[src/rtl/case_conv_sched.sv]
// case_conv_sched: two-channel ASCII case converter behind a round-robin,
// string-locked scheduler with a registered valid/ready output stage.
//
// Ports:
//   clk, rst                 clock, synchronous active-high reset
//   s0_valid/ready/data/mode channel 0 byte stream (mode sampled per byte)
//   s1_valid/ready/data/mode channel 1 byte stream (mode sampled per byte)
//   m_valid/ready/data       converted byte out (registered, 1-cycle latency)
//   m_src                    channel that produced m_data
//   m_last                   final byte of a grant (NUL or LOCK_MAX-th byte)
//   busy                     scheduler holds a grant
//   stat_chg0/1              (only with CASE_CONV_STATS_EN) saturating counts
//                            of transfers whose byte was altered by conversion
//
// Optional feature macro: CASE_CONV_STATS_EN
module case_conv_sched #(
  parameter int unsigned LOCK_MAX = 64
) (
  input  logic       clk,
  input  logic       rst,
  input  logic       s0_valid,
  output logic       s0_ready,
  input  logic [7:0] s0_data,
  input  logic [1:0] s0_mode,
  input  logic       s1_valid,
  output logic       s1_ready,
  input  logic [7:0] s1_data,
  input  logic [1:0] s1_mode,
  output logic       m_valid,
  input  logic       m_ready,
  output logic [7:0] m_data,
  output logic       m_src,
  output logic       m_last,
  output logic       busy
`ifdef CASE_CONV_STATS_EN
  ,
  output logic [15:0] stat_chg0,
  output logic [15:0] stat_chg1
`endif
);

  typedef enum logic [1:0] {
    IDLE   = 2'd0,
    GRANT0 = 2'd1,
    GRANT1 = 2'd2
  } state_e;

  state_e     state_q, state_d;
  logic       rr_q, rr_d;
  logic [7:0] cnt_q, cnt_d;
  logic       m_valid_q, m_valid_d;
  logic [7:0] m_data_q, m_data_d;
  logic       m_src_q, m_src_d;
  logic       m_last_q, m_last_d;

  logic       src;
  logic       sel_valid;
  logic [7:0] sel_data;
  logic [1:0] sel_mode;
  logic       out_free;
  logic       xfer;
  logic [7:0] conv_b;
  logic [8:0] cnt_inc;
  logic       last;

  function automatic logic [7:0] conv(
    input logic [7:0] d,
    input logic [1:0] m
  );
    logic       lo;
    logic       up;
    logic [7:0] r;
    lo = (d >= 8'h61) && (d <= 8'h7A);
    up = (d >= 8'h41) && (d <= 8'h5A);
    r  = d;
    unique case (m)
      2'b01:   if (lo) r = d & 8'hDF;
      2'b10:   if (up) r = d | 8'h20;
      2'b11:   if (lo || up) r = d ^ 8'h20;
      default: r = d;
    endcase
    return r;
  endfunction

  // Datapath operand mux: the granted channel drives the converter.
  always_comb begin
    src       = (state_q == GRANT1);
    sel_valid = src ? s1_valid : s0_valid;
    sel_data  = src ? s1_data  : s0_data;
    sel_mode  = src ? s1_mode  : s0_mode;
    conv_b    = conv(sel_data, sel_mode);
    // Output register can take a byte when empty or being drained now.
    out_free  = !m_valid_q || m_ready;
    s0_ready  = (state_q == GRANT0) && out_free;
    s1_ready  = (state_q == GRANT1) && out_free;
    xfer      = (state_q != IDLE) && sel_valid && out_free;
    // 9-bit compare so LOCK_MAX=255 cannot wrap.
    cnt_inc   = {1'b0, cnt_q} + 9'd1;
    last      = (sel_data == 8'h00) || (cnt_inc == 9'(LOCK_MAX));
  end

  always_comb begin
    state_d = state_q;
    rr_d    = rr_q;
    cnt_d   = cnt_q;
    unique case (state_q)
      IDLE: begin
        cnt_d = 8'd0;
        if (s0_valid && (!s1_valid || !rr_q)) begin
          state_d = GRANT0;
        end else if (s1_valid) begin
          state_d = GRANT1;
        end
      end
      GRANT0, GRANT1: begin
        if (xfer) begin
          cnt_d = cnt_inc[7:0];
          if (last) begin
            state_d = IDLE;
            rr_d    = !src;
          end
        end
      end
      default: state_d = IDLE;
    endcase
  end

  always_comb begin
    m_valid_d = m_valid_q && !m_ready;
    m_data_d  = m_data_q;
    m_src_d   = m_src_q;
    m_last_d  = m_last_q;
    if (xfer) begin
      m_valid_d = 1'b1;
      m_data_d  = conv_b;
      m_src_d   = src;
      m_last_d  = last;
    end
  end

  always_ff @(posedge clk) begin
    if (rst) begin
      state_q   <= IDLE;
      rr_q      <= 1'b0;
      cnt_q     <= 8'd0;
      m_valid_q <= 1'b0;
      m_data_q  <= 8'd0;
      m_src_q   <= 1'b0;
      m_last_q  <= 1'b0;
    end else begin
      state_q   <= state_d;
      rr_q      <= rr_d;
      cnt_q     <= cnt_d;
      m_valid_q <= m_valid_d;
      m_data_q  <= m_data_d;
      m_src_q   <= m_src_d;
      m_last_q  <= m_last_d;
    end
  end

  assign m_valid = m_valid_q;
  assign m_data  = m_data_q;
  assign m_src   = m_src_q;
  assign m_last  = m_last_q;
  assign busy    = (state_q != IDLE);

`ifdef CASE_CONV_STATS_EN
  logic [15:0] chg0_q, chg0_d;
  logic [15:0] chg1_q, chg1_d;
  logic        changed;

  always_comb begin
    changed = xfer && (conv_b != sel_data);
    chg0_d  = chg0_q;
    chg1_d  = chg1_q;
    if (changed && !src && (chg0_q != 16'hFFFF)) chg0_d = chg0_q + 16'd1;
    if (changed && src && (chg1_q != 16'hFFFF)) chg1_d = chg1_q + 16'd1;
  end

  always_ff @(posedge clk) begin
    if (rst) begin
      chg0_q <= 16'd0;
      chg1_q <= 16'd0;
    end else begin
      chg0_q <= chg0_d;
      chg1_q <= chg1_d;
    end
  end

  assign stat_chg0 = chg0_q;
  assign stat_chg1 = chg1_q;
`endif

endmodule

[config.mk]
export PLATFORM = asap7
export DESIGN_NAME = case_conv_sched
export DESIGN_NICKNAME = d
export VERILOG_FILES = /design/src/rtl/case_conv_sched.sv
export SDC_FILE = /design/constraint.sdc
export NUM_CORES = 1
export LEC_CHECK = 0
export BUFFER_PORTS_ARGS = -buffer_cell BUFx2_ASAP7_75t_R
export CAP_MARGIN = 20
export CORE_MARGIN = 2
export CORE_UTILIZATION = 30
export CORNER = BC
export DETAILED_ROUTE_END_ITERATION = 10
export GPL_TIMING_DRIVEN = 0
export PLACE_DENSITY = 0.57
export SLEW_MARGIN = 10
export SYNTH_ARGS = -nofsm -noshare
export SYNTH_HDL_FRONTEND = slang
export SYNTH_SLANG_ARGS = --single-unit
[constraint.sdc]
# times in ps, capacitances in fF
create_clock -name clk -period 240 [get_ports clk]
set_input_delay 12 -clock clk [delete_from_list [all_inputs] [get_ports clk]]
set_output_delay 12 -clock clk [all_outputs]
set_load 5 [all_outputs]
==> results of run 1 <==
## worst max-delay path, stage by stage (launching register included)
cell	delay (ps)
DFFHQNx1	47
BUFx12f	19
BUFx2	23
AND3x1	16
AO21x1	19
OR5x1	38
AO21x2	26
OAI22x1	10
AND2x2	17
## metal layers
metal,GRT usage,share of wire
M4,0.0207,0.10
M6,0,0
M3,0.0661,0.40
M2,0.0844,0.42
M5,0.0174,0.079
M7,0,0
## area by class of cell
type / instances / area share
multi-input combinational: 116 / 0.459
sequential: 22 / 0.244
timing repair buffer: 43 / 0.119
tap: 60 / 0.0665
buffer: 11 / 0.0576
inverter: 24 / 0.0432
clock buffer: 3 / 0.00831
clock inverter: 1 / 0.00277
## how the worst max path moves through the flow
| stage | startpoint | endpoint | slack (ps) | cells past startpoint |
|---|---|---|---|---|
| after detailed placement | state_q[0]$_SDFFE_PP0P_ | rr_q$_SDFFE_PP0P_ | 16 | 8 |
| final | state_q[0]$_SDFFE_PP0P_ | rr_q$_SDFFE_PP0P_ | 18 | 8 |
| after global routing | state_q[0]$_SDFFE_PP0P_ | rr_q$_SDFFE_PP0P_ | 11 | 8 |
| after CTS | state_q[0]$_SDFFE_PP0P_ | rr_q$_SDFFE_PP0P_ | 18 | 8 |
| after floorplan | state_q[0]$_SDFFE_PP0P_ | rr_q$_SDFFE_PP0P_ | 29 | 8 |
| after global placement | state_q[0]$_SDFFE_PP0P_ | rr_q$_SDFFE_PP0P_ | 16 | 8 |
## flip-flops by register name, summed over array words and instances (netlist names)
signal,count
m_data,8
state_q,2
m_last,1
m_valid,1
cnt_q,8
rr_q,1
m_src,1
## where the power goes
group          internal [mW]  switching, mW
combinational         0.0626         0.0710
sequential             0.151        0.00604
clock                 0.0196         0.0478
total                  0.233          0.125
## cells by family after synthesis
group,Yosys count,share of synthesized area
and+or+nand+nor,62,0.282
AOI/OAI and AO/OA,54,0.289
buffers and inverters,35,0.126
DFF,22,0.303
## placed cells by master (no fill, tap or decap), types with 2 or more instances in the layout
cell type,count
AND2x2,4
AOI21x1,10
OA211x2,10
BUFx6f,4
OR2x4,2
AO21x1,17
OR2x2,3
INVx1,22
BUFx12f,2
OR3x1,9
AND3x2,2
BUFx2,50
OR4x1,6
OAI22x1,2
OAI21x1,3
OA21x2,5
DFFHQNx1,22
NOR2x1,4
AND3x1,8
NAND2x1,16
NAND2x2,2
AO21x2,2
## repair_timing
item	4_1_cts	5_1_grt
setup endpoints to repair	0	0
setup buffers	0	0
hold buffers	4	1
hold endpoints to repair	3	1
==> impl_metrics.yaml, run 1 <==
outcome:
  outcome: "finished, final reports clean"
routing:
  drtPass1Iterations: 3
  ant_nets: 0
  drc: 0
  wl_m4_um: 49
  drt_wl_total_um: 481
  via_per_inst: 5.89
  vias: 1650
  m2Wirelength_um: 200
  wl_per_cell_um: 1.72
  drt_first_iter_violations: 90
  routed-wl-m3_um: 192
final_layout:
  n_antenna_cell: 0
  post-route-util: 0.391
  finalNonFillerCells: 280
  regArea_sq_um: 6.42
  multiInputGateArea_sq_um: 12.1
  final_nets: 246
  drive_gt1_frac: 0.432
  design_area_sq_um: 26.3
  fill_cells: 377
  syn_to_final_growth_pct: 24.5
logic_synthesis:
  synth_fp_nets: 198
  netlist_instances: 173
  synth.top_cell.area_share: 0.303
  synth-seq-cells: 22
  synthArstFlopShare: 0
  syn_avg_cell_area_sq_um: 0.122
  synthFlopType: "DFFHQNx1"
  yosys.area.top_type: "DFFHQNx1"
  synth_area_leaders: "DFFHQNx1, AO21x1, NAND2x1"
  synth-seq-area-share: 0.303
  yosysWarnings: 1
  synth_cell_types: 36
  syn_area_sq_um: 21.1
  synth_common_cells: "DFFHQNx1, INVx1, AO21x1"
clock_network:
  cts_max_level: 1
  clk_latency_ps: 38
  clk_pin_slew_ps: 33
  clock_path_buffers: 2
  clockRootBuffer: "BUFx2"
  cts_tree: "built"
  cts_buffers: 3
  cts.sinks: 22
  cts_resized: 0
power:
  ir_worst_vdd_v: 0.00236
  total_power_mw: 0.358
  p_per_area_mw_per_mm2: 13600
  p_leak_nw: 16.7
sta:
  setup_slack_ps: 17.6
  setup_viol: 0
  slew_headroom: 0.845
  whs_ps: 4.23
  drv_slew: 0
  setup_tns_ps: 0
  fmax_ghz: 4.50
  period_minus_slack_ps: 222
  worst_pin_slew_ps: 49.7
  hold_violations: 0
  finClkSkew_ps: 4.36
  timing.final.crit_share: 0.927
  grt_setup_unrepaired: "false"
placement:
  placed_cell_area_sq_um: 25.7
  hpwl_um: 387
  placedCellCount: 271
  place.gp.congestion: 0.542
  port_buffers: 38
  place_ws_ps: 16.3
worst_setup_path:
  rrSetupSlack_ps: 18
  cp.required_ps: 273
  cp_max_fo: 10
  reg2regPathDepth: 8
  r2r_start: "state_q[0]$_SDFFE_PP0P_"
  crit_type: "flip-flop to flip-flop"
  endpoint_kind: "flip-flop"
  r2r_end: "rr_q$_SDFFE_PP0P_"
  crit_arrival_ps: 256
  cp-start-kind: "flip-flop"
floorplanning:
  start_util: 0.314
  die_h_um: 12.4
  fp-row-count: 30
  ios: 39
  die_w_um: 12.4
  die_area_sq_um: 154
  coreArea_sq_um: 67.4
global_route:
  overflow: 0
  grtUsageTotal: 0.0382
  grt_pass1_wl_um: 752
  grt_pass1_vias: 1510
  grt_max_degree: 14
hold_path:
  min_from: "s1_valid"
  hp-class: "primary input to flip-flop"
  hold-path-endpoint: "m_valid$_SDFF_PP0_"
  hold_path_depth: 4
flow_run:
  cap_violations: 0
Note: power is estimated with default switching activity, not from simulation.
==> inputs of run 2 (changes only) <==
- ABC_AREA: not set -> 1
- CORE_UTILIZATION: 30 -> 45
- PLACE_DENSITY: 0.57 -> 0.75
==> impl_metrics.yaml, run 2 <==
routing:
  drt_first_iter_violations: 26
  drtPass1Iterations: 2
  vias: 1586
  wl_per_cell_um: 1.58
  ant_nets: 0
  via_per_inst: 5.68
  drc: 0
  drt_wl_total_um: 440
hold_path:
  hold-path-endpoint: "state_q[0]$_SDFFE_PP0P_"
  hp-class: "primary input to flip-flop"
  min_from: "s0_valid"
  hold_path_depth: 4
power:
  p_leak_nw: 16.0
  p_per_area_mw_per_mm2: 18500
  ir_worst_vdd_v: 0.00340
worst_setup_path:
  path_buf_inv: 3
  crit_arrival_ps: 240
  reg2regPathDepth: 9
  crit_chain: "INVx2 > NAND2x1 > AND2x2 > INVx1 > NAND2x2 > INVx5 > NAND2x2 > OR2x2 > AND3x2"
  cp_max_fo: 7
  r2r_start: "state_q[1]$_SDFFE_PP0P_"
  crit_type: "flip-flop to flip-flop"
  cp-start-kind: "flip-flop"
  rrSetupSlack_ps: 30
  cp_slowest_stage_delay_ps: 56
  crit_top_cell: "NAND2x2"
  r2r_end: "cnt_q[7]$_SDFFE_PP0P_"
  endpoint_kind: "flip-flop"
  crit_slowest_cell: "DFFHQNx1"
  cp.required_ps: 271
  cp_top_family: "simple AND/OR/NAND/NOR gates"
logic_synthesis:
  synth.top_cell.area_share: 0.292
  synth_common_cells: "INVx1, DFFHQNx1, NAND2x1"
  synthArstFlopShare: 0
  synth_cell_types: 28
  synth-seq-cells: 22
  synthFlopType: "DFFHQNx1"
  yosysWarnings: 1
  synth-seq-area-share: 0.292
  netlist_instances: 182
  yosys.area.top_type: "DFFHQNx1"
  syn_avg_cell_area_sq_um: 0.121
  synth_area_leaders: "DFFHQNx1, OA21x2, OAI21x1"
  synth_most_common_cell: "INVx1"
  syn_area_sq_um: 22.0
  synth_fp_nets: 207
final_layout:
  mostFrequentLayoutCells: "BUFx2, INVx1, DFFHQNx1"
  drive_gt1_frac: 0.406
  mostFrequentLayoutCell: "BUFx2"
  post-route-util: 0.575
  fill_cells: 270
  syn_to_final_growth_pct: 22.2
  design_area_sq_um: 26.8
  n_antenna_cell: 0
  final_nets: 255
global_route:
  grt_use_m3: 0.0859
  grt_pass1_wl_um: 734
  top_usage_layer: "M2"
  grt_pass1_vias: 1580
  gr-usage-m4: 0.0131
  grtUsageTotal: 0.0457
  grt_use_m2: 0.0971
  grt_max_degree: 14
  overflow: 0
sta:
  period_minus_slack_ps: 210
  slew_headroom: 0.871
  grt_setup_unrepaired: "false"
  setup_tns_ps: 0
  finClkSkew_ps: 3.61
  fmax_ghz: 4.77
  timing.final.crit_share: 0.873
  setup_viol: 0
  whs_ps: 2.84
  worst_pin_slew_ps: 41.2
  setup_slack_ps: 30.4
  hold_violations: 0
  drv_slew: 0
clock_network:
  cts_tree: "built"
  cts_buffers: 3
  cts.sinks: 22
  clockRootBuffer: "BUFx2"
  cts_max_level: 1
  clk_latency_ps: 37
  clock_path_buffers: 2
  clk_pin_slew_ps: 31
floorplanning:
  die_w_um: 11.0
  fp-row-count: 25
  coreArea_sq_um: 46.7
  ios: 39
  start_util: 0.471
  die_h_um: 11.0
  die_area_sq_um: 121
placement:
  placed_cell_area_sq_um: 26.1
  place_ws_ps: 27.7
  place.gp.congestion: 0.534
  port_buffers: 37
  hpwl_um: 364
outcome:
  outcome: "finished, final reports clean"
flow_run:
  cap_violations: 0
-- run 2: per-stage QoR --
stage	power [mW]	cells
global route	0.514	279
CTS	0.499	279
detailed placement	0.433	269
floorplan	0.389	182
global placement	0.432	269
finish	0.496	279
-- run 2: cell families (layout without fill, tap and decap cells) --
family | after synthesis | count (layout) | share of synthesized area
AO/OA/AOI/OAI | 54 | 54 | 0.273
buffers and inverters | 36 | 83 | 0.104
flip-flops | 22 | 22 | 0.292
AND/OR/NAND/NOR | 70 | 70 | 0.331
-- run 2: power by group --
| part | total [mW] | leakage, nW | switching [mW] | internal [mW] |
|---|---|---|---|---|
| logic | 0.257 | 12.2 | 0.158 | 0.0990 |
| registers | 0.171 | 3.60 | 0.00929 | 0.162 |
| clock network | 0.0671 | 0.179 | 0.0475 | 0.0196 |
-- run 2: timing repair --
action | in CTS | in global routing
setup buffers | 0 | 0
endpoints found under the hold margin | 5 | 0
gates resized for setup | 0 | 0
hold buffers | 6 | 0
endpoints found under the setup margin | 0 | 0
-- run 2: tightest hold or removal path, stage by stage --
cell     delay [ps]
BUFx2            13
OA21x2           13
NAND2x1           7
AOI21x1           7
-- run 2: per-layer routing --
metal | wire, um | vias to the layer above
M1 | - | 686
M6 | 0 | 0
M7 | 0 | -
M5 | 37 | 0
M2 | 185 | 802
M3 | 195 | 68
M4 | 22 | 30
-- run 2: layout make-up --
cell class / instances / area [sq um] / share of cell area
multi-input cells: 124 / 13.3 / 0.494
flip-flops and latches: 22 / 6.42 / 0.239
repair buffers: 43 / 3.13 / 0.117
well taps: 50 / 1.46 / 0.0543
inverters: 28 / 1.36 / 0.0505
plain buffers: 8 / 0.933 / 0.0348
clock buffers: 3 / 0.219 / 0.00815
clock inverters: 1 / 0.0729 / 0.00272
-- run 2: worst max-delay path by stage --
| stage | start | end | cells after the start |
|---|---|---|---|
| after floorplan | state_q[1]$_SDFFE_PP0P_ | cnt_q[7]$_SDFFE_PP0P_ | 9 |
| after global placement | state_q[1]$_SDFFE_PP0P_ | cnt_q[7]$_SDFFE_PP0P_ | 9 |
| after CTS | state_q[1]$_SDFFE_PP0P_ | cnt_q[7]$_SDFFE_PP0P_ | 9 |
| after global routing | state_q[1]$_SDFFE_PP0P_ | cnt_q[7]$_SDFFE_PP0P_ | 9 |
| final | state_q[1]$_SDFFE_PP0P_ | cnt_q[7]$_SDFFE_PP0P_ | 9 |
| after detailed placement | state_q[1]$_SDFFE_PP0P_ | cnt_q[7]$_SDFFE_PP0P_ | 9 |
==> inputs of run 3 (changes only) <==
- CELL_PAD_IN_SITES_DETAIL_PLACEMENT: not set -> 1
- CELL_PAD_IN_SITES_GLOBAL_PLACEMENT: not set -> 2
- CORE_UTILIZATION: 45 -> 34
- PLACE_DENSITY: 0.75 -> 0.87
==> impl_metrics.yaml, run 3 (same netlist as run 2, synthesis figures left out) <==
power:
  total_power_mw: 0.498
  p_leak_nw: 16.0
  ir_worst_vdd_v: 0.00400
  p_per_area_mw_per_mm2: 18300
sta:
  drv_slew: 0
  setup_viol: 0
  setup_tns_ps: 0
  hold_violations: 0
  period_minus_slack_ps: 213
  fmax_ghz: 4.69
  worst_pin_slew_ps: 42.6
  finClkSkew_ps: 3.74
  slew_headroom: 0.867
  timing.final.crit_share: 0.889
  grt_setup_unrepaired: "false"
worst_setup_path:
  cp-start-kind: "flip-flop"
  rrSetupSlack_ps: 27
  r2r_end: "cnt_q[7]$_SDFFE_PP0P_"
  crit_type: "flip-flop to flip-flop"
  crit_arrival_ps: 242
  endpoint: "cnt_q[7]$_SDFFE_PP0P_"
  reg2regPathDepth: 9
  cp_max_fo: 10
  r2r_start: "state_q[1]$_SDFFE_PP0P_"
  cp.required_ps: 269
  endpoint_kind: "flip-flop"
  cp-startpoint: "state_q[1]$_SDFFE_PP0P_"
placement:
  port_buffers: 37
  placed_cell_area_sq_um: 26.3
  hpwl_um: 400
  place.gp.congestion: 0.547
routing:
  vias: 1653
  ant_nets: 0
  drt_wl_total_um: 489
  drtPass1Iterations: 2
  via_per_inst: 5.74
  wl_per_cell_um: 1.70
  drc: 0
  drt_first_iter_violations: 25
floorplanning:
  die_area_sq_um: 145
  coreArea_sq_um: 62.2
  start_util: 0.353
  die_w_um: 12.0
  fp-row-count: 29
  die_h_um: 12.0
  ios: 39
clock_network:
  cts_buffers: 3
  postCtsSetupRepairBufs: 0
  cts.sinks: 22
  cts_resized: 0
  cts_tree: "built"
  cts_max_level: 1
  ctsHoldBuffers: 7
  clk_pin_slew_ps: 31
  clk_latency_ps: 37
  clock_path_buffers: 2
  clockRootBuffer: "BUFx2"
final_layout:
  drive_gt1_frac: 0.409
  final_nets: 256
  syn_to_final_growth_pct: 23.6
  n_antenna_cell: 0
  mostFrequentLayoutCell: "BUFx2"
  fill_cells: 449
  design_area_sq_um: 27.1
  mostFrequentLayoutCells: "BUFx2, INVx1, DFFHQNx1"
  post-route-util: 0.437
global_route:
  overflow: 0
  grt_pass1_vias: 1658
  grt_pass1_wl_um: 812
  grt_max_degree: 14
  grtUsageTotal: 0.0425
outcome:
  outcome: "finished, final reports clean"
hold_path:
  hp-class: "primary input to flip-flop"
flow_run:
  cap_violations: 0
run 3: through the flow:
step	instances	hold WS, ps	setup slack (ps)
6_report	288	5.10	26.7
2_1_floorplan	182	18.2	37.1
3_3_place_gp	277	28.5	26.3
5_1_grt	288	6.02	15.8
3_5_place_dp	277	28.6	24.5
4_1_cts	288	4.37	25.0
run 3: routing by layer:
layer  vias to the layer above  track usage  wire length, um
M1                         688            -                -
M2                         885       0.0899              205
M3                          52       0.0841              223
M4                          28      0.00971               22
M5                           0       0.0224               37
M6                           0            0                0
M7                           -            0                0
run 3: final cells by class:
type	count	area [sq um]	share of cell area
buffer	8	0.933	0.0344
clock buffer	3	0.219	0.00806
clock inverter	1	0.0729	0.00269
inverter	28	1.36	0.0499
multi-input combinational	124	13.3	0.488
sequential	22	6.42	0.236
tap	58	1.69	0.0623
timing repair buffer	44	3.21	0.118
run 3: where the power goes:
part           internal [mW]  switching (mW)  total [mW]
Clock                 0.0196          0.0473      0.0669
Combinational         0.0993           0.160       0.259
Sequential             0.162         0.00931       0.171
run 3: critical path, cell delays in order, from the launching register on:
cell and delay [ps]:
DFFHQNx1 56, BUFx12f 21, NOR2x2 11, AOI22x1 19, NOR2x2 14, NAND2x2 23
INVx5 13, NAND2x2 11, OR2x2 15, AND3x2 19
run 3: worst min path at each step:
stage,startpoint,to,depth (start not counted)
final,s1_data[5],m_data[5]$_SDFFE_PP0P_,5
after global routing,m_ready,m_valid$_SDFF_PP0_,4
after CTS,s1_data[5],m_data[5]$_SDFFE_PP0P_,5
after detailed placement,rst,m_last$_SDFFE_PP0P_,2
after global placement,rst,m_last$_SDFFE_PP0P_,2
after floorplan,s1_valid,m_valid$_SDFF_PP0_,2
